Note: the PDK is modified. The flow below ran on IHP SG13G2 with a modified .lib file, in which the cells' delays, pin capacitances and power were randomly rescaled. The results are therefore not those of the original IHP SG13G2. The other PDK files (.lef, .gds, wire RC) are unchanged.

File: config.mk
export PLATFORM = ihp-sg13g2
export DESIGN_NAME = pipelined_adder_flat
export DESIGN_NICKNAME = d
export VERILOG_FILES = /design/src/rtl/pipelined_adder_if.sv /design/src/rtl/pipelined_adder.sv /design/src/flat_wrapper.sv
export SDC_FILE = /design/constraint.sdc
export NUM_CORES = 1
export LEC_CHECK = 0
export BUFFER_PORTS_ARGS = -buffer_cell sg13g2_buf_2
export CAP_MARGIN = 30
export CORE_MARGIN = 20
export CORE_UTILIZATION = 53
export DETAILED_ROUTE_END_ITERATION = 16
export LIB_FILES = /design/modified/sg13g2_stdcell_typ_1p20V_25C.lib
export PLACE_DENSITY = 0.74
export SLEW_MARGIN = 20
export SYNTH_ARGS = -nofsm -noshare
export SYNTH_HDL_FRONTEND = slang
export SYNTH_SLANG_ARGS = --single-unit
File: constraint.sdc
create_clock -name clk -period 0.9 [get_ports clk]
set_input_delay 0.135 -clock clk [delete_from_list [all_inputs] [get_ports clk]]
set_output_delay 0.135 -clock clk [all_outputs]
set_load 0.02 [all_outputs]
File: src/rtl/pipelined_adder_if.sv
// pipelined_adder_if: operand/result handshake bundle for pipelined_adder.
// Ports (signals): in_valid/in_ready/a/b/sub upstream, out_valid/out_ready/sum/cout/ovf downstream.
interface pipelined_adder_if #(
    parameter int WIDTH = 16
);
    logic             in_valid;
    logic             in_ready;
    logic [WIDTH-1:0] a;
    logic [WIDTH-1:0] b;
    logic             sub;
    logic             out_valid;
    logic             out_ready;
    logic [WIDTH-1:0] sum;
    logic             cout;
    logic             ovf;

    modport master (
        output in_valid, a, b, sub, out_ready,
        input  in_ready, out_valid, sum, cout, ovf
    );

    modport slave (
        input  in_valid, a, b, sub, out_ready,
        output in_ready, out_valid, sum, cout, ovf
    );
endinterface

File: src/rtl/pipelined_adder.sv
// pipelined_adder: STAGES-deep sliced add/subtract with registered inter-slice carry.
// Ports: clk, rst (sync, active-high), bus (pipelined_adder_if.slave: operands in, sum/cout/ovf out).
module pipelined_adder #(
    parameter int WIDTH  = 16,
    parameter int STAGES = 4
) (
    input logic              clk,
    input logic              rst,
    pipelined_adder_if.slave bus
);
    localparam int W = WIDTH / STAGES;

    if (WIDTH < 1 || STAGES < 1 || STAGES > WIDTH || (WIDTH % STAGES) != 0) begin : g_bad_params
        $error("pipelined_adder: invalid WIDTH/STAGES combination");
    end

    // Per-stage registers: skewed operands, de-skewed partial sum, carry, valid.
    logic [WIDTH-1:0] r_a [STAGES];
    logic [WIDTH-1:0] r_b [STAGES];
    logic [WIDTH-1:0] r_s [STAGES];
    logic             r_c [STAGES];
    logic             r_v [STAGES];
    logic             r_ovf;

    logic [WIDTH-1:0] w_a  [STAGES];
    logic [WIDTH-1:0] w_b  [STAGES];
    logic [WIDTH-1:0] w_s  [STAGES];
    logic             w_ci [STAGES];
    logic             w_v  [STAGES];
    logic [W:0]       w_sl [STAGES];
    logic             w_ovf;
    logic             w_stall;

    assign w_stall       = r_v[STAGES-1] & ~bus.out_ready;
    assign bus.in_ready  = ~w_stall;
    assign bus.out_valid = r_v[STAGES-1];
    assign bus.sum       = r_s[STAGES-1];
    assign bus.cout      = r_c[STAGES-1];
    assign bus.ovf       = r_ovf;

    always_comb begin
        w_a  = '{default: '0};
        w_b  = '{default: '0};
        w_s  = '{default: '0};
        w_ci = '{default: 1'b0};
        w_v  = '{default: 1'b0};
        w_sl = '{default: '0};

        // Stage 0 takes operands straight from the bus; B is inverted
        // and sub is the carry-in, giving A + ~B + 1 for subtract.
        w_a[0]  = bus.a;
        w_b[0]  = bus.b ^ {WIDTH{bus.sub}};
        w_ci[0] = bus.sub;
        w_v[0]  = bus.in_valid;
        w_s[0]  = '0;

        for (int k = 1; k < STAGES; k++) begin
            w_a[k]  = r_a[k-1];
            w_b[k]  = r_b[k-1];
            w_ci[k] = r_c[k-1];
            w_v[k]  = r_v[k-1];
            w_s[k]  = r_s[k-1];
        end

        for (int k = 0; k < STAGES; k++) begin
            w_sl[k] = {1'b0, w_a[k][k*W +: W]}
                    + {1'b0, w_b[k][k*W +: W]}
                    + {{W{1'b0}}, w_ci[k]};
            w_s[k][k*W +: W] = w_sl[k][W-1:0];
        end

        // Carry into the MSB is recovered as a^b^s at that bit.
        w_ovf = w_a[STAGES-1][WIDTH-1] ^ w_b[STAGES-1][WIDTH-1]
              ^ w_s[STAGES-1][WIDTH-1] ^ w_sl[STAGES-1][W];
    end

    always_ff @(posedge clk) begin
        if (rst) begin
            r_a   <= '{default: '0};
            r_b   <= '{default: '0};
            r_s   <= '{default: '0};
            r_c   <= '{default: 1'b0};
            r_v   <= '{default: 1'b0};
            r_ovf <= 1'b0;
        end else if (!w_stall) begin
            r_a   <= w_a;
            r_b   <= w_b;
            r_s   <= w_s;
            r_v   <= w_v;
            r_ovf <= w_ovf;
            for (int k = 0; k < STAGES; k++) begin
                r_c[k] <= w_sl[k][W];
            end
        end
    end
endmodule
File: src/flat_wrapper.sv
// flat-port wrapper written by rule: the top's interface ports become plain ports
module pipelined_adder_flat 
#(
    parameter int WIDTH  = 16,
    parameter int STAGES = 4
)
  (clk, rst, bus_in_valid, bus_a, bus_b, bus_sub, bus_out_ready, bus_in_ready, bus_out_valid, bus_sum, bus_cout, bus_ovf);
  pipelined_adder_if #(.WIDTH(WIDTH)) bus_i ();
  input logic clk;
  input logic rst;
  input wire logic [$bits(bus_i.in_valid)-1:0] bus_in_valid;
  input wire logic [$bits(bus_i.a)-1:0] bus_a;
  input wire logic [$bits(bus_i.b)-1:0] bus_b;
  input wire logic [$bits(bus_i.sub)-1:0] bus_sub;
  input wire logic [$bits(bus_i.out_ready)-1:0] bus_out_ready;
  output wire logic [$bits(bus_i.in_ready)-1:0] bus_in_ready;
  output wire logic [$bits(bus_i.out_valid)-1:0] bus_out_valid;
  output wire logic [$bits(bus_i.sum)-1:0] bus_sum;
  output wire logic [$bits(bus_i.cout)-1:0] bus_cout;
  output wire logic [$bits(bus_i.ovf)-1:0] bus_ovf;
  assign bus_i.in_valid = bus_in_valid;
  assign bus_i.a = bus_a;
  assign bus_i.b = bus_b;
  assign bus_i.sub = bus_sub;
  assign bus_i.out_ready = bus_out_ready;
  assign bus_in_ready = bus_i.in_ready;
  assign bus_out_valid = bus_i.out_valid;
  assign bus_sum = bus_i.sum;
  assign bus_cout = bus_i.cout;
  assign bus_ovf = bus_i.ovf;
  pipelined_adder #(.WIDTH(WIDTH), .STAGES(STAGES)) u_core (.clk(clk), .rst(rst), .bus(bus_i));
endmodule
File: ihp-sg13g2_excerpts/config.mk
# Excerpt of ihp-sg13g2/config.mk
# A value set with ?= is a default, which the design's own settings replace.
export DONT_USE_CELLS += \
sg13g2_lgcp_1 \
sg13g2_sighold \
sg13g2_slgcp_1 \
sg13g2_dfrbp_2
export IO_PLACER_V ?= Metal2
export IO_PLACER_H ?= Metal3
export MIN_ROUTING_LAYER    ?= Metal2
export MAX_ROUTING_LAYER    ?= Metal5
File: ihp-sg13g2_excerpts/tech.lef
# Excerpt of ihp-sg13g2/lef/sg13g2_tech.lef
LAYER Metal1
  TYPE ROUTING ;
  DIRECTION HORIZONTAL ;
  PITCH 0.42 ;
  WIDTH 0.16 ;
END Metal1
LAYER Metal2
  TYPE ROUTING ;
  DIRECTION VERTICAL ;
  PITCH 0.48 ;
  WIDTH 0.20 ;
END Metal2
LAYER Metal3
  TYPE ROUTING ;
  DIRECTION HORIZONTAL ;
  PITCH 0.42 ;
  WIDTH 0.20 ;
END Metal3
LAYER Metal4
  TYPE ROUTING ;
  DIRECTION VERTICAL ;
  PITCH 0.48 ;
  WIDTH 0.20 ;
END Metal4
LAYER Metal5
  TYPE ROUTING ;
  DIRECTION HORIZONTAL ;
  PITCH 0.42 ;
  WIDTH 0.20 ;
END Metal5
# Excerpt of ihp-sg13g2/lef/sg13g2_stdcell.lef
SITE CoreSite
  CLASS CORE ;
  SIZE 0.48 BY 3.78 ;
END CoreSite
File: ihp-sg13g2_excerpts/setRC.tcl
# Excerpt of ihp-sg13g2/setRC.tcl
# kohm/um and pF/um, for estimates until the routed wires are extracted.
set_layer_rc -layer Metal2 -resistance 2.53519E-03 -capacitance 1.69121E-04
set_layer_rc -layer Metal3 -resistance 1.54329E-03 -capacitance 1.82832E-04
set_layer_rc -layer Metal4 -resistance 6.31424E-04 -capacitance 1.66454E-04
set_layer_rc -layer Metal5 -resistance 6.84051E-04 -capacitance 8.57431E-05
set_wire_rc -signal -resistance 2.07259E-03 -capacitance 1.73072E-04
set_wire_rc -clock -resistance 2.48603E-03 -capacitance 1.44812E-04
File: ihp-sg13g2_excerpts/modified/cells.lib
/* Modified .lib (not the original IHP SG13G2 values) */
/* Excerpt of the modified library that the flow read. Cells: for some kinds of gate, the type with
   the most total area after synthesis of the first run. Some cells of the worst setup path after
   synthesis of the first run are included. Some of that path's arcs have their delay table, with
   only the index points near the path's slews and loads. Of an arc's conditions, only those that
   set its delay on the path are kept. The other tables are samples, cut to their first index
   points. Other cells, attributes and tables are omitted. */
/* /design/modified/sg13g2_stdcell_typ_1p20V_25C.lib (modified) */
library (sg13g2_stdcell_typ_1p20V_25C) {
  delay_model : table_lookup;
  capacitive_load_unit (1,pf);
  leakage_power_unit : "1pW";
  time_unit : "1ns";
  voltage_unit : "1V";
  nom_voltage : 1.2;
  power_lut_template (POWER_7x7ds1) {
    variable_1 : input_transition_time;
    variable_2 : total_output_net_capacitance;
  }
  lu_table_template (TIMING_DELAY_7x7ds1) {
    variable_1 : input_net_transition;
    variable_2 : total_output_net_capacitance;
  }
  power_lut_template (passive_POWER_7x1ds1) {
    variable_1 : input_transition_time;
  }
  cell (sg13g2_a21o_1) {
    area : 12.7008;
    pin (X) {
      direction : "output";
      function : "((A1*A2)+B1)";
      timing () {
        related_pin : "A2";
        timing_sense : positive_unate;
        timing_type : combinational;
        when : "!B1";
        cell_rise (TIMING_DELAY_7x7ds1) {
          index_1 ("0.0186, 0.0966, 0.174");
          index_2 ("0.001, 0.0234");
          values ( \
            "0.0880785, 0.161489", \
            "0.122627, 0.196479", \
            "0.147858, 0.222848" \
          );
        }
      }
    }
    pin (A1) {
      direction : "input";
      capacitance : 0.0033698;
      rise_capacitance : 0.00336038;
      fall_capacitance : 0.00337924;
    }
    pin (A2) {
      direction : "input";
      capacitance : 0.0034811;
      rise_capacitance : 0.00353572;
      fall_capacitance : 0.00342647;
    }
    pin (B1) {
      direction : "input";
      capacitance : 0.00326322;
      rise_capacitance : 0.00334299;
      fall_capacitance : 0.00318346;
    }
  }
  cell (sg13g2_a21oi_1) {
    area : 9.072;
    cell_leakage_power : 318.246;
    pin (Y) {
      direction : "output";
      function : "!((A1*A2)+B1)";
      timing () {
        related_pin : "A2";
        timing_sense : negative_unate;
        timing_type : combinational;
        cell_fall (TIMING_DELAY_7x7ds1) {
          index_1 ("0.0186, 0.0966");
          index_2 ("0.001, 0.0234");
          values ( \
            "0.0454755, 0.143773", \
            "0.0754262, 0.182606" \
          );
        }
      }
      internal_power () {
        related_pin : "B1";
        rise_power (POWER_7x7ds1) {
          index_1 ("0.0186, 0.0966, 0.174");
          index_2 ("0.001, 0.0234");
          values ( \
            "0.00130082, 0.00156036", \
            "0.00126634, 0.00141601", \
            "0.00135567, 0.0013716" \
          );
        }
      }
    }
    pin (A1) {
      direction : "input";
      capacitance : 0.00373726;
      rise_capacitance : 0.00370254;
      fall_capacitance : 0.00377198;
    }
    pin (A2) {
      direction : "input";
      capacitance : 0.00378137;
      rise_capacitance : 0.00383882;
      fall_capacitance : 0.00372392;
    }
    pin (B1) {
      direction : "input";
      capacitance : 0.00356908;
      rise_capacitance : 0.00365651;
      fall_capacitance : 0.00348166;
    }
  }
  cell (sg13g2_a21oi_2) {
    area : 14.5152;
    pin (Y) {
      direction : "output";
      function : "!((A1*A2)+B1)";
      timing () {
        related_pin : "A2";
        timing_sense : negative_unate;
        timing_type : combinational;
        cell_rise (TIMING_DELAY_7x7ds1) {
          index_1 ("0.0186, 0.0966, 0.174");
          index_2 ("0.001, 0.0468");
          values ( \
            "0.0530352, 0.193152", \
            "0.0816905, 0.22761", \
            "0.0983165, 0.256559" \
          );
        }
      }
    }
    pin (A1) {
      direction : "input";
      capacitance : 0.00720817;
      rise_capacitance : 0.00714006;
      fall_capacitance : 0.00727627;
    }
    pin (A2) {
      direction : "input";
      capacitance : 0.00753955;
      rise_capacitance : 0.00765249;
      fall_capacitance : 0.00742661;
    }
    pin (B1) {
      direction : "input";
      capacitance : 0.00699374;
      rise_capacitance : 0.00716925;
      fall_capacitance : 0.00681821;
    }
  }
  cell (sg13g2_and3_1) {
    area : 12.7008;
    cell_leakage_power : 403.321;
    pin (X) {
      direction : "output";
      function : "(A*B*C)";
      timing () {
        related_pin : "A";
        timing_sense : positive_unate;
        timing_type : combinational;
        cell_rise (TIMING_DELAY_7x7ds1) {
          index_1 ("0.0186, 0.0966, 0.174");
          index_2 ("0.001, 0.0234, 0.039");
          values ( \
            "0.0782133, 0.143992, 0.18224", \
            "0.105879, 0.172102, 0.2106", \
            "0.126019, 0.193577, 0.232094" \
          );
        }
      }
    }
    pin (A) {
      direction : "input";
      capacitance : 0.00322036;
      rise_capacitance : 0.00321132;
      fall_capacitance : 0.00322939;
    }
    pin (B) {
      direction : "input";
      capacitance : 0.0031933;
      rise_capacitance : 0.00324679;
      fall_capacitance : 0.00313981;
    }
    pin (C) {
      direction : "input";
      capacitance : 0.00320355;
      rise_capacitance : 0.00327229;
      fall_capacitance : 0.0031348;
    }
  }
  cell (sg13g2_buf_1) {
    area : 7.2576;
    cell_leakage_power : 253.729;
    pin (X) {
      direction : "output";
      function : "A";
      timing () {
        related_pin : "A";
        timing_sense : positive_unate;
        timing_type : combinational;
        cell_rise (TIMING_DELAY_7x7ds1) {
          index_1 ("0.0186, 0.0966, 0.174");
          index_2 ("0.001, 0.0234, 0.039");
          values ( \
            "0.0347906, 0.0807205, 0.111224", \
            "0.058082, 0.10446, 0.135012", \
            "0.0726516, 0.119545, 0.15004" \
          );
        }
      }
    }
    pin (A) {
      direction : "input";
      capacitance : 0.0026708;
      rise_capacitance : 0.00270542;
      fall_capacitance : 0.00263618;
    }
  }
  cell (sg13g2_dfrbpq_1) {
    area : 48.9888;
    cell_leakage_power : 1352.87;
    pin (Q) {
      direction : "output";
      function : "IQ";
      timing () {
        related_pin : "CLK";
        timing_sense : non_unate;
        timing_type : rising_edge;
        cell_fall (TIMING_DELAY_7x7ds1) {
          index_1 ("0.0186, 0.0966");
          index_2 ("0.001, 0.0234, 0.039");
          values ( \
            "0.151199, 0.204936, 0.238856", \
            "0.188056, 0.241916, 0.275971" \
          );
        }
      }
    }
    pin (CLK) {
      direction : "input";
      capacitance : 0.00373907;
      rise_capacitance : 0.00400862;
      fall_capacitance : 0.00342459;
      internal_power () {
        rise_power (passive_POWER_7x1ds1) {
          index_1 ("0.0186, 0.0966, 0.174");
          values ( \
            "0.00651761, 0.00628969, 0.00630527" \
          );
        }
      }
    }
    pin (D) {
      direction : "input";
      capacitance : 0.00191649;
      rise_capacitance : 0.00190287;
      fall_capacitance : 0.00193012;
    }
    pin (RESET_B) {
      direction : "input";
      capacitance : 0.00686699;
      rise_capacitance : 0.0068804;
      fall_capacitance : 0.00685581;
    }
    ff (IQ,IQN) {
      clear : "RESET_B'";
      clocked_on : "CLK";
      next_state : "D";
    }
  }
  cell (sg13g2_inv_1) {
    area : 5.4432;
    cell_leakage_power : 126.636;
    pin (Y) {
      direction : "output";
      function : "!(A)";
      timing () {
        related_pin : "A";
        timing_sense : negative_unate;
        timing_type : combinational;
        cell_rise (TIMING_DELAY_7x7ds1) {
          index_1 ("0.0186, 0.0966, 0.174");
          index_2 ("0.001, 0.0234");
          values ( \
            "0.0117219, 0.0483912", \
            "0.022705, 0.072606", \
            "0.0281918, 0.0917871" \
          );
        }
      }
    }
    pin (A) {
      direction : "input";
      capacitance : 0.00275275;
      rise_capacitance : 0.00280243;
      fall_capacitance : 0.00270308;
    }
  }
  cell (sg13g2_nand2_1) {
    area : 7.2576;
    cell_leakage_power : 142.992;
    pin (Y) {
      direction : "output";
      function : "!(A*B)";
      internal_power () {
        related_pin : "B";
        rise_power (POWER_7x7ds1) {
          index_1 ("0.0186, 0.0966");
          index_2 ("0.001, 0.0234");
          values ( \
            "0.0013427, 0.00144426", \
            "0.0012377, 0.00135056" \
          );
        }
      }
    }
    pin (A) {
      direction : "input";
      capacitance : 0.00357855;
      rise_capacitance : 0.00363027;
      fall_capacitance : 0.00352683;
    }
    pin (B) {
      direction : "input";
      capacitance : 0.00369287;
      rise_capacitance : 0.00383908;
      fall_capacitance : 0.00354665;
    }
  }
  cell (sg13g2_nand2_2) {
    area : 10.8864;
    pin (Y) {
      direction : "output";
      function : "!(A*B)";
      timing () {
        related_pin : "B";
        timing_sense : negative_unate;
        timing_type : combinational;
        cell_fall (TIMING_DELAY_7x7ds1) {
          index_1 ("0.0186, 0.0966, 0.174");
          index_2 ("0.001, 0.0468, 0.078");
          values ( \
            "0.0348814, 0.138512, 0.207664", \
            "0.0596497, 0.176959, 0.246855", \
            "0.0735554, 0.209771, 0.282834" \
          );
        }
      }
    }
    pin (A) {
      direction : "input";
      capacitance : 0.00693361;
      rise_capacitance : 0.00704843;
      fall_capacitance : 0.0068188;
    }
    pin (B) {
      direction : "input";
      capacitance : 0.00708428;
      rise_capacitance : 0.00738086;
      fall_capacitance : 0.0067877;
    }
  }
  cell (sg13g2_nor2_1) {
    area : 7.2576;
    cell_leakage_power : 235.503;
    pin (Y) {
      direction : "output";
      function : "!(A+B)";
      timing () {
        related_pin : "A";
        timing_sense : negative_unate;
        timing_type : combinational;
        cell_rise (TIMING_DELAY_7x7ds1) {
          index_1 ("0.0186, 0.0966");
          index_2 ("0.001, 0.0234, 0.039");
          values ( \
            "0.0310414, 0.127959, 0.194395", \
            "0.0485518, 0.15099, 0.21765" \
          );
        }
      }
    }
    pin (A) {
      direction : "input";
      capacitance : 0.00425695;
      rise_capacitance : 0.00421705;
      fall_capacitance : 0.00429685;
    }
    pin (B) {
      direction : "input";
      capacitance : 0.00408668;
      rise_capacitance : 0.00418988;
      fall_capacitance : 0.00398348;
    }
  }
  cell (sg13g2_o21ai_1) {
    area : 9.072;
    cell_leakage_power : 355.858;
    pin (Y) {
      direction : "output";
      function : "!((A1+A2)*B1)";
      timing () {
        related_pin : "A1";
        timing_sense : negative_unate;
        timing_type : combinational;
        cell_rise (TIMING_DELAY_7x7ds1) {
          index_1 ("0.0186, 0.0966, 0.174");
          index_2 ("0.001, 0.0234");
          values ( \
            "0.0528048, 0.176665", \
            "0.0753252, 0.202265", \
            "0.0899684, 0.224174" \
          );
        }
      }
    }
    pin (A1) {
      direction : "input";
      capacitance : 0.00468645;
      rise_capacitance : 0.00481521;
      fall_capacitance : 0.0045577;
    }
    pin (A2) {
      direction : "input";
      capacitance : 0.00464343;
      rise_capacitance : 0.00490328;
      fall_capacitance : 0.00438359;
    }
    pin (B1) {
      direction : "input";
      capacitance : 0.00446139;
      rise_capacitance : 0.00458647;
      fall_capacitance : 0.0043363;
    }
  }
  cell (sg13g2_or3_1) {
    area : 12.7008;
    cell_leakage_power : 232.873;
    pin (X) {
      direction : "output";
      function : "(A+B+C)";
      timing () {
        related_pin : "A";
        timing_sense : positive_unate;
        timing_type : combinational;
        cell_rise (TIMING_DELAY_7x7ds1) {
          index_1 ("0.0186, 0.0966");
          index_2 ("0.001, 0.0234, 0.039");
          values ( \
            "0.0432528, 0.088572, 0.117858", \
            "0.0706461, 0.11623, 0.145488" \
          );
        }
      }
    }
    pin (A) {
      direction : "input";
      capacitance : 0.00378758;
      rise_capacitance : 0.00380302;
      fall_capacitance : 0.00377214;
    }
    pin (B) {
      direction : "input";
      capacitance : 0.00369034;
      rise_capacitance : 0.00374399;
      fall_capacitance : 0.00363668;
    }
    pin (C) {
      direction : "input";
      capacitance : 0.0035085;
      rise_capacitance : 0.00364911;
      fall_capacitance : 0.0033679;
    }
  }
  cell (sg13g2_tiehi) {
    area : 7.2576;
    cell_leakage_power : 152.133;
    pin (L_HI) {
      direction : "output";
      function : "1";
    }
  }
  cell (sg13g2_xnor2_1) {
    area : 14.5152;
    cell_leakage_power : 366.162;
    pin (Y) {
      direction : "output";
      function : "!(A^B)";
      timing () {
        related_pin : "A";
        timing_sense : non_unate;
        timing_type : combinational;
        cell_rise (TIMING_DELAY_7x7ds1) {
          index_1 ("0.0186, 0.0966, 0.174");
          index_2 ("0.001, 0.0234");
          values ( \
            "0.0538521, 0.184551", \
            "0.0811184, 0.216397", \
            "0.0980567, 0.243903" \
          );
        }
      }
    }
    pin (A) {
      direction : "input";
      capacitance : 0.00618397;
      rise_capacitance : 0.00622048;
      fall_capacitance : 0.00614746;
    }
    pin (B) {
      direction : "input";
      capacitance : 0.00559714;
      rise_capacitance : 0.00562057;
      fall_capacitance : 0.00557371;
    }
  }
}
Results with the modified .lib:
# Word-level counts from Yosys, hierarchy flattened
# Index checks and enable logic that the tools add are counted.
word_totals:
  ff_bits: 145
  input_bits: 37
  output_inout_bits: 20
  wordCells: 34
op_classes:
  n_addsub: 8
  bitwise_logic: 7
ops:
  columns: ["operator", "n"]
  rows:
  - ["$add 4x4->5", 4]
  - ["$add 5x1->5", 4]
  - ["$xor 16x16->16", 1]
  - ["$xor 1x1->1", 3]
  - ["$not 1->1", 2]
  - ["$and 1x1->1", 1]

# Depth between registers and ports, before layout
# Gate-level depths: netlist of the first run.
logic_depth:
  depth_word: 4
  mapped_depth: 7
  mapped_depth_nobuf: 6

# Least setup slack after synthesis of the first run
# Ideal clock, no wire load.
synth_timing:
  path_kind: "register to register"
  start: "reg u_core.r_a[40] in the netlist's numbering"
  end: "reg u_core.r_c[1] in the netlist's numbering"
  setup_ns: 0.130
  arrival_time_ns: 0.793
  required_ns: 0.770
  setup_slack_ns: -0.022
  stages_incl_launch_ff: 7
  path_buffers: 0
  period_less_slack_ns: 0.922
  path_cell_list: "dfrbpq_1 -> o21ai_1 -> a21o_1 -> nand2_2 -> a21oi_2 -> a21o_1 -> a21oi_1"
synth_via:
  elab_chain_cells: 2
synth_lines:
  columns: ["item", "line", "source"]
  rows:
  - ["from (decl)", "pipelined_adder.sv:18", "logic [WIDTH-1:0] r_a [STAGES];"]
  - ["from (signal assigned)", "pipelined_adder.sv:86", "r_a <= w_a;"]
  - ["$add 4x4->5", "pipelined_adder.sv:67", "+ {1'b0, w_b[k][k*W +: W]}"]
  - ["$add 5x1->5", "pipelined_adder.sv:68", "+ {{W{1'b0}}, w_ci[k]};"]
  - ["to (signal, indexed assignment)", "pipelined_adder.sv:92", "r_c[k] <= w_sl[k][W];"]
  - ["to (decl)", "pipelined_adder.sv:21", "logic r_c [STAGES];"]
# No other way between the ends.
# A chain may end at the register's enable or synchronous reset.

# Worst setup path in the final report of the first run
# Same ends and word-level chain as after synthesis.

# Cells and area after synthesis of the first run, for the excerpt's cell types
synth_cell_usage:
  columns: ["cell", "n", "area_um2"]
  rows:
  - ["dfrbpq_1", 97, 4751.9]
  - ["nand2_1", 145, 1052.4]
  - ["a21oi_1", 85, 771.1]
  - ["nor2_1", 49, 355.6]
  - ["buf_1", 48, 348.4]
  - ["xnor2_1", 23, 333.8]
  - ["o21ai_1", 16, 145.2]
  - ["a21o_1", 4, 50.8]
  - ["inv_1", 9, 49.0]
  - ["a21oi_2", 3, 43.5]
  - ["and3_1", 3, 38.1]
  - ["or3_1", 1, 12.7]
  - ["nand2_2", 1, 10.9]
  - ["tiehi", 1, 7.3]
  - ["types not in the excerpt (14)", 72, 829.1]
  - ["total", 557, 8799.8]

# Worst setup path after synthesis of the first run, arc by arc
# Ideal clock, no wire load.
synth_path_start:
  path_kind: "register to register"
  launch_clk_at_ns: 0.0000
synth_path_arcs:
  columns: ["cell", "pins", "edges", "in_slew_ns", "load_pF", "cell_delay_ns"]
  rows:
  - ["dfrbpq_1", "CLK -> Q", "rise -> fall", 0.0000, 0.0178, 0.1826]
  - ["o21ai_1", "A1 -> Y", "fall -> rise", 0.0613, 0.0074, 0.1009]
  - ["a21o_1", "A2 -> X", "rise -> rise", 0.0894, 0.0111, 0.1527]
  - ["nand2_2", "B -> Y", "rise -> fall", 0.0623, 0.0136, 0.0793]
  - ["a21oi_2", "A2 -> Y", "fall -> rise", 0.0597, 0.0108, 0.0988]
  - ["a21o_1", "A1 -> X", "rise -> rise", 0.0806, 0.0038, 0.1230]
  - ["a21oi_1", "A2 -> Y", "rise -> fall", 0.0341, 0.0019, 0.0556]
synth_capture:
  arrival_time_ns: 0.7929
  required_ns: 0.7704
  setup_slack_ns: -0.0225

Results with the modified .lib:
==> impl_metrics.json, run 1 <==
{
  "wl_metal4_um": 445,
  "slowest_stage": "dfrbpq_2",
  "reg2reg_depth": 6,
  "clockPowerShare_pct": 41.3,
  "min_from": "bus_a[14]",
  "r2r-end": "u_core.r_c[1]$_SDFFE_PP0N_",
  "io_buffer_count": 56,
  "cp_max_fo": 3,
  "drv_slew": 0,
  "seq_power_share_pct": 49.4,
  "cts_buffers": 17,
  "postRouteAntennaNets": 0,
  "h-tree-depth": 4,
  "max_cap_viol_count": 0,
  "yosysUniqueCellTypes": 28,
  "critical_path_buf_inv_count": 0,
  "clkSinkCount": 97,
  "grt_pass1_vias": 4191,
  "drive_gt1_share_pct": 19.45,
  "die-area_sq_um": 28510,
  "path_cells": "o21ai_1, a21o_1, nand2_2, a21oi_2, a21o_1, a21oi_2",
  "cts.clk_slew.worst_paths_ns": 0.03,
  "syn_avg_cell_area_sq_um": 15.80,
  "fin_crit_ns": 0.9716,
  "p_comb_share_pct": 9.3,
  "relSlewSlack_pct": 93.43,
  "violations": "max-fanout violations, negative setup slack",
  "seq_area_frac_synth_pct": 54.00,
  "area_growth_pct": 28.56,
  "setup_viol_count_final": 2,
  "rsz0062_at_grt": "yes",
  "fin_crit_sh_pct": 108.0,
  "crit_type": "register to register",
  "track_usage_pct": 7.434,
  "regToRegSetupSlack_ns": -0.07,
  "synth_cells": 557,
  "clockBufferDepth": 2,
  "grt-ovfl-total": 0,
  "final_cell_mix": "nand2_1 (139), tiehi (97), dfrbpq_1 (88)",
  "r2r_start": "u_core.r_a[40]$_SDFFE_PP0N_",
  "dpl_cell_area_sq_um": 10390,
  "multi_input_area_sq_um": 3665,
  "drt_wl_total_um": 15340,
  "min_path_type": "input port to register",
  "drv_fanout": 1,
  "p_int_mw": 5.671,
  "hold_viol_final": 0,
  "worstPathRequired_ns": 1.02,
  "io_pins": 57,
  "n_antenna_cell": 0,
  "final_common_cell": "nand2_1",
  "die_h_um": 168.9,
  "ys_ff_latch": 97,
  "timing.fmax_mhz": 1029,
  "start_kind": "register",
  "p_leak_nw": 917.6,
  "wl_metal2_um": 8614,
  "swShare_pct": 25.09,
  "regArea_sq_um": 4768,
  "start_util_pct": 54.84,
  "nFillCells": 765,
  "outcome": "finished, violations left",
  "routed-via-count": 4095,
  "firstDrtPassIters": 4,
  "taps": 0,
  "holdPathStages": 3,
  "cp_top_family": "compound AO/OA/AOI/OAI gates",
  "drc": 0,
  "hold_buffers": 0,
  "max_stage_delay_ns": 0.18,
  "peakVddDrop_mv": 10.63,
  "antenna_found_initial": 0,
  "fin_area_sq_um": 11310,
  "tightest_slew_ns": 0.1648,
  "clock-skew-final_ns": 0.007051,
  "synth_area_sq_um": 8800,
  "routedWlPerCell_um": 19.25,
  "cellPowerDensity_nw_per_um2": 669.3,
  "drt-vias-per-instance": 5.138,
  "netSwitchingPower_mw": 1.899,
  "place.gp.congestion": 0.5048,
  "yosysWarnings": 1,
  "end_kind": "register",
  "wl_metal3_um": 6255,
  "die_w_um": 168.9,
  "clkLatencyLatePin_ns": 0.24,
  "finalPower_mw": 7.571,
  "first_iter_violations": 143,
  "min_to": "u_core.r_a[62]$_SDFFE_PP0N_",
  "grt_pass1_wl_um": 24880,
  "place_hpwl_um": 11800,
  "nets": 821,
  "clockRootBuffer": "buf_4",
  "core_area_sq_um": 16050,
  "cp.arrival_ns": 1.09,
  "rows": 33,
  "setup_ws_ns": -0.07160,
  "grt_max_degree": 17,
  "cts_tree": "done"
}
## logic make-up after synthesis
group	count (synthesis)	share of synthesized area, %
compound gates	112	12.06
other cells	1	0.08247
xor+xnor	42	6.928
flops	97	54.00
simple gates	243	21.40
buf+inv	62	5.526
## worst min-delay path: stages
cell and delay, ns:
buf_2 0.04, nand2_1 0.03, a21oi_1 0.06
## area by class of cell
type / instances / area share [%]
sequential: 97 / 42.15
multi-input combinational: 397 / 32.40
timing repair buffer: 165 / 13.36
tie: 97 / 6.223
clock buffer: 32 / 5.389
inverter: 9 / 0.4812
## how the worst max path moves through the flow
stage / from / endpoint / cells past startpoint
6_report: u_core.r_a[40]$_SDFFE_PP0N_ / u_core.r_c[1]$_SDFFE_PP0N_ / 6
4_1_cts: u_core.r_c[2]$_SDFFE_PP0N_ / u_core.r_c[1]$_SDFFE_PP0N_ / 6
3_5_place_dp: u_core.r_b[28]$_SDFFE_PP0N_ / u_core.bus.ovf$_SDFFE_PP0N_ / 7
3_3_place_gp: u_core.r_b[28]$_SDFFE_PP0N_ / u_core.bus.ovf$_SDFFE_PP0N_ / 7
2_1_floorplan: u_core.r_c[2]$_SDFFE_PP0N_ / u_core.r_c[1]$_SDFFE_PP0N_ / 6
5_1_grt: u_core.r_a[40]$_SDFFE_PP0N_ / u_core.r_c[1]$_SDFFE_PP0N_ / 6
## power by group through the flow
stage                     logic (mW)  registers (mW)  clock network, mW
final                          0.705            3.74               3.13
after global placement         0.642            3.75                  0
after global routing           0.801            3.75               3.34
after CTS                      0.678            3.74               3.18
after floorplan                0.454            3.74                  0
after detailed placement       0.666            3.76                  0
## state kept, by name, indices dropped and copies added (netlist names)
signal and count:
u_core.bus.cout 1, u_core.bus.out_valid 1, u_core.r_s 24, u_core.r_a 24, u_core.r_v 3, u_core.r_b 24, u_core.bus.sum 16, u_core.bus.ovf 1
u_core.r_c 3
## cell usage after synthesis
cell type / instances / area [sq um]
nand2_2: 1 / 10.89
a21oi_1: 85 / 771.1
nand3_1: 3 / 27.22
xnor2_1: 23 / 333.8
and3_1: 3 / 38.10
nor3_2: 1 / 16.33
dfrbpq_1: 97 / 4752
a22oi_1: 2 / 21.70
nor4_1: 1 / 10.89
nand2b_1: 5 / 45.36
nand2b_2: 1 / 14.52
nand2_1: 145 / 1052
and2_1: 3 / 27.22
a21oi_2: 3 / 43.55
tiehi: 1 / 7.258
or3_1: 1 / 12.70
buf_1: 48 / 348.4
buf_8: 3 / 70.76
nor3_1: 25 / 226.8
nor2_1: 49 / 355.6
inv_1: 9 / 48.99
nor2b_1: 4 / 36.29
a221oi_1: 2 / 29.03
a21o_1: 4 / 50.80
buf_2: 2 / 18.14
or2_1: 1 / 9.072
o21ai_1: 16 / 145.2
xor2_1: 19 / 275.8
## per-layer routing
layer / vias to the layer above / share of wire (%) / global-route usage, %
Metal5: - / 0.18 / 0
Metal4: 2 / 2.9 / 0
Metal3: 78 / 41 / 11.36
Metal2: 1767 / 56 / 19.33
Metal1: 2248 / - / -
## stage by stage
stage	worst slack (ns)	cells	TNS, ns	utilization (%)	hold slack [ns]
6_report	-0.07160	797	-0.1124	70.50	0.05509
5_1_grt	-0.1165	797	-0.4594	70.50	0.03823
4_1_cts	-0.03060	791	-0.04806	69.04	0.04331
3_5_place_dp	-0.06139	754	-0.2403	64.74	0.2702
3_3_place_gp	-0.01431	754	-0.01601	64.74	0.2673
2_1_floorplan	-0.008089	653	-0.008089	-	0.2538
## what timing repair did
item | CTS | global route
resized for setup | 12 | 35
pin swaps | 5 | 23
setup buffers | 5 | 6
setup endpoints to repair | 8 | 26
Power figures use the tool's default switching activity.
==> run 2, diff against run 1 <==
Settings changed: CORE_UTILIZATION 53 to 54, CTS_BUF_LIST from default to sg13g2_buf_4, PLACE_DENSITY 0.74 to 0.76.
Results with the modified .lib:
==> run 2 against run 1 <==
Highest routed layer is now Metal4. Clock power fell by 24%. The flow still finishes with violations (max-fanout violations, negative setup slack). Largest power group unchanged. Combinational power rose by 4.3%. Non-clock buffer count rose by 12.
==> impl_metrics.json, run 2 (synthesis results as in run 1) <==
{
  "outcome": "finished, violations left",
  "violations": "max-fanout violations, negative setup slack",
  "nets": 833,
  "wl_metal2_um": 9430,
  "final_common_cell": "nand2_1",
  "clkSinkCount": 97,
  "crit_path_frequent_cell": "a21oi_2",
  "grt_pass1_vias": 4216,
  "setup_viol_count_final": 3,
  "place.gp.congestion": 0.5072,
  "min_from": "rst",
  "hold_slack_ns": 0.08230,
  "cp_max_fo": 3,
  "slowest_stage": "dfrbpq_2",
  "core_area_sq_um": 15870,
  "relSlewSlack_pct": 92.30,
  "timing.fmax_mhz": 1034,
  "postRouteAntennaNets": 0,
  "clkLatencyLatePin_ns": 0.21,
  "final_cell_mix": "nand2_1 (142), tiehi (97), dfrbpq_1 (90)",
  "setup_ws_ns": -0.06706,
  "end_kind": "register",
  "fin_crit_ns": 0.9671,
  "n_antenna_cell": 0,
  "drc": 0,
  "die_w_um": 167.7,
  "clock-skew-final_ns": 0.005837,
  "fin_crit_sh_pct": 107.5,
  "max_cap_viol_count": 0,
  "hold_viol_final": 0,
  "utilization_pct": 71.49,
  "crit_type": "register to register",
  "drt_wl_total_um": 15930,
  "reg2reg_depth": 6,
  "r2r-end": "u_core.r_c[1]$_SDFFE_PP0N_",
  "routed-via-count": 4232,
  "max_stage_delay_ns": 0.19,
  "area_growth_pct": 28.91,
  "drive_gt1_share_pct": 19.53,
  "cts_tree": "done",
  "start_util_pct": 55.46,
  "io_buffer_count": 56,
  "cp_top_family": "compound AO/OA/AOI/OAI gates",
  "drt-vias-per-instance": 5.231,
  "peakVddDrop_mv": 10.36,
  "place_hpwl_um": 12050,
  "p_leak_nw": 873.7,
  "dpl_worst_slack_ns": -0.05871,
  "track_usage_pct": 7.679,
  "wl_metal4_um": 475,
  "min_path_type": "input port to register",
  "die_h_um": 167.7,
  "first_iter_violations": 249,
  "routedWlPerCell_um": 19.70,
  "taps": 0,
  "cts.clk_slew.worst_paths_ns": 0.04,
  "clockRootBuffer": "buf_4",
  "cp.arrival_ns": 1.06,
  "rsz0062_at_grt": "yes",
  "clockBufferDepth": 2,
  "hold_buffers": 0,
  "antenna_found_initial": 0,
  "io_pins": 57,
  "start_kind": "register",
  "cellPowerDensity_nw_per_um2": 604.1,
  "grt-ovfl-total": 0,
  "finalPower_mw": 6.852,
  "tightest_slew_ns": 0.1931,
  "drv_slew": 0,
  "critical_path_buf_inv_count": 0,
  "top_regs": "u_core.r_a: 24 flops, u_core.r_b: 24 flops, u_core.r_s: 24 flops",
  "grt_pass1_wl_um": 25300,
  "h-tree-depth": 4,
  "firstDrtPassIters": 4,
  "drv_fanout": 1,
  "min_to": "u_core.r_a[56]$_SDFFE_PP0N_",
  "rows": 33,
  "holdPathStages": 2,
  "worstPathRequired_ns": 0.99,
  "r2r_start": "u_core.r_c[2]$_SDFFE_PP0N_",
  "grt_max_degree": 17,
  "crit_path_start": "u_core.r_c[2]$_SDFFE_PP0N_",
  "regToRegSetupSlack_ns": -0.07,
  "cts_buffers": 17,
  "wl_metal3_um": 6028,
  "die-area_sq_um": 28110,
  "path_cells": "o21ai_1, a21o_1, a21oi_2, a21oi_2, a21o_1, a21oi_2"
}
## run 2: changes by cell type in the layout (fill, tap and decap cells not counted), moves of 2 or more
cell	before	now
nand2_1	139	142
buf_4	19	41
nand2_2	7	4
a21oi_1	73	77
dfrbpq_1	88	90
dfrbpq_2	9	7
a21oi_2	15	11
buf_8	21	7
buf_2	74	77
## run 2: repair_timing
| action | in CTS | in global routing |
|---|---|---|
| setup buffers | 9 | 16 |
| endpoints found under the hold margin | 0 | 0 |
| pin swaps | 10 | 15 |
| gates resized for setup | 10 | 28 |
| endpoints found under the setup margin | 8 | 31 |
## run 2: power by group
part | switching, mW | internal, mW | total (mW)
registers | 0.110 | 3.62 | 3.73
logic | 0.475 | 0.259 | 0.735
clock network | 1.19 | 1.20 | 2.39
total | 1.77 | 5.08 | 6.85
## run 2: worst max path at each step
stage                     slack (ns)  cells after the start                           to
final                          -0.07                      6   u_core.r_c[1]$_SDFFE_PP0N_
after global routing           -0.12                      6   u_core.r_c[1]$_SDFFE_PP0N_
after CTS                      -0.04                      6   u_core.r_c[1]$_SDFFE_PP0N_
after detailed placement       -0.06                      7  u_core.bus.ovf$_SDFFE_PP0N_
after global placement        -0.008                      7  u_core.bus.ovf$_SDFFE_PP0N_
after floorplan               -0.008                      6   u_core.r_c[1]$_SDFFE_PP0N_
## run 2: final cells by class
| class | count | area, sq um |
|---|---|---|
| clock buffers | 32 | 464.5 |
| inverters | 9 | 54.43 |
| tie cells | 97 | 704.0 |
| flip-flops and latches | 97 | 4765 |
| fillers | 768 | 4523 |
| repair buffers | 177 | 1718 |
| multi-input cells | 397 | 3638 |
## run 2: routing by layer
layer   vias up  share of wire, %  track usage (%)
Metal5        -                 0                0
Metal4        0               3.0                0
Metal3      108                38            10.45
Metal2     1851                59            21.65
Metal1     2273                 -                -
## run 2: metrics by stage
stage	std cells	area, sq um	TNS (ns)
detailed placement	752	10460	-0.2055
global placement	752	10460	-0.009740
CTS	793	11010	-0.07599
global route	809	11340	-0.7277
floorplan	653	9515	-0.008089
finish	809	11340	-0.1422
==> run 3, diff against run 2 <==
==> constraint.sdc (replaced) <==
create_clock -name clk -period 0.9 [get_ports clk]
set_input_delay 0.09 -clock clk [delete_from_list [all_inputs] [get_ports clk]]
set_output_delay 0.09 -clock clk [all_outputs]
set_load 0.02 [all_outputs]
Results with the modified .lib:
==> run 3 against run 2 <==
The flow still finishes with violations (max-fanout violations, negative setup slack). Register-to-register slack better by 0.02 ns. Critical path depth up 1. Highest routed layer is now Metal5. Setup slack better by 0.021 ns. Clock power about the same. Maximum frequency up 2.2%. Worst hold slack worse by 0.043 ns. First-iteration DRC count down 41%. Sequential share of layout area up 1.3 points.
==> impl_metrics.json, run 3 (synthesis results as in run 1) <==
{
  "relSlewSlack_pct": 94.06,
  "dpl_worst_slack_ns": -0.06212,
  "final_cell_mix": "nand2_1 (144), tiehi (97), dfrbpq_1 (91)",
  "rows": 33,
  "setup_ws_ns": -0.04586,
  "clkLatencyLatePin_ns": 0.21,
  "core_area_sq_um": 15870,
  "cts_tree": "done",
  "min_path_type": "input port to register",
  "slowest_stage": "dfrbpq_2",
  "cp_max_fo": 4,
  "grt-ovfl-total": 0,
  "grt_max_degree": 17,
  "routedWlPerCell_um": 19.01,
  "drc": 0,
  "first_iter_violations": 148,
  "p_comb_share_pct": 10.1,
  "worstPathRequired_ns": 0.98,
  "tns_ns": -0.1338,
  "postRouteAntennaNets": 0,
  "drv_fanout": 1,
  "n_antenna_cell": 0,
  "max_cap_viol_count": 0,
  "io_buffer_count": 56,
  "routed-via-count": 4068,
  "fin_crit_ns": 0.9459,
  "place_hpwl_um": 11530,
  "peakVddDrop_mv": 23.81,
  "hold_slack_ns": 0.03937,
  "firstDrtPassIters": 4,
  "netSwitchingPower_mw": 1.743,
  "drt_wl_total_um": 14920,
  "start_kind": "register",
  "end_kind": "register",
  "die_w_um": 167.7,
  "grt_pass1_vias": 4249,
  "p_leak_nw": 892.8,
  "start_util_pct": 55.46,
  "track_usage_pct": 7.447,
  "crit_type": "register to register",
  "die-area_sq_um": 28110,
  "antenna_found_initial": 0,
  "seq_power_share_pct": 54.7,
  "clkSinkCount": 97,
  "finalPower_mw": 6.805,
  "clockBufferDepth": 2,
  "max_stage_delay_ns": 0.21,
  "place.gp.congestion": 0.5100,
  "hold_buffers": 0,
  "cts.clk_slew.worst_paths_ns": 0.04,
  "swShare_pct": 25.61,
  "rsz0062_at_grt": "yes",
  "clockPowerShare_pct": 35.1,
  "grt_pass1_wl_um": 24810,
  "tightest_slew_ns": 0.1491,
  "top_regs": "u_core.r_a: 24 flops, u_core.r_b: 24 flops, u_core.r_s: 24 flops",
  "nets": 809,
  "crit_path_frequent_cell": "a21oi_2",
  "timing.fmax_mhz": 1057,
  "taps": 0,
  "utilization_pct": 69.35,
  "clock-skew-final_ns": 0.006663,
  "hold_viol_final": 0,
  "drive_gt1_share_pct": 17.96,
  "cellPowerDensity_nw_per_um2": 618.4,
  "setup_viol_count_final": 4,
  "path_cells": "a21oi_2, or3_1, a21oi_2, buf_2, nor2b_1, a22oi_1, a21oi_1",
  "cts_buffers": 17,
  "fin_crit_sh_pct": 105.1,
  "area_growth_pct": 25.05,
  "violations": "max-fanout violations, negative setup slack",
  "drt-vias-per-instance": 5.182,
  "critical_path_buf_inv_count": 1,
  "p_int_mw": 5.061,
  "die_h_um": 167.7,
  "cp.arrival_ns": 1.03,
  "clockRootBuffer": "buf_4",
  "h-tree-depth": 4,
  "io_pins": 57,
  "outcome": "finished, violations left",
  "drv_slew": 0,
  "final_common_cell": "nand2_1",
  "cp_top_family": "compound AO/OA/AOI/OAI gates"
}
==> run 3: cell count changes in the layout (fill, tap and decap cells not counted), sizes merged <==
cell / before / now
buf: 209 / 185
==> run 3: power groups by stage <==
stage	registers [mW]	clock network [mW]	logic, mW
detailed placement	3.76	0	0.667
floorplan	3.74	0	0.454
global route	3.74	2.59	0.782
global placement	3.75	0	0.641
finish	3.72	2.39	0.690
CTS	3.72	2.44	0.679
==> run 3: worst min-delay path, delay by kind of cell <==
kind | cells | cell delay, ns
and+or+nand+nor | 1 | 0.03
AOI/OAI and AO/OA | 1 | 0.05
buffers and inverters | 1 | 0.04
==> run 3: path summary, 6_finish.rpt <==
check	endpoint	start	cells after the start	slack, ns
worst max-delay path	u_core.bus.ovf$_SDFFE_PP0N_	u_core.r_b[28]$_SDFFE_PP0N_	7	-0.05
worst min-delay path	u_core.r_v[3]$_SDFFE_PP0N_	bus_in_valid	3	0.04
worst max register to register	u_core.bus.ovf$_SDFFE_PP0N_	u_core.r_b[28]$_SDFFE_PP0N_	7	-0.05
worst min register to register	u_core.bus.out_valid$_SDFFE_PP0N_	u_core.r_v[1]$_SDFFE_PP0N_	2	0.28
==> run 3: layout make-up <==
cell class              instances  area [sq um]
inverters                       9         50.80
repair buffers                153          1428
fillers                       819          4863
multi-input cells             397          3594
flip-flops and latches         97          4763
tie cells                      97         704.0
clock buffers                  32         464.5
==> run 3: metrics by stage <==
stage                     std cells  cell area (sq um)
final                           785              11000
after global routing            785              11000
after CTS                       782              10940
after detailed placement        749              10450
after global placement          749              10450
after floorplan                 653               9515
==> run 3: timing repair <==
item                                    CTS  global route
endpoints found under the setup margin    9            14
pin swaps                                 6            15
setup buffers                             1             3
resized for setup                         9             8
==> run 3: layer usage <==
metal / wire (um) / GRT usage [%] / up-vias
Metal1: - / - / 2224
Metal5: 3 / 0 / -
Metal2: 8611 / 20.05 / 1762
Metal4: 357 / 0.1132 / 2
Metal3: 5948 / 10.77 / 80
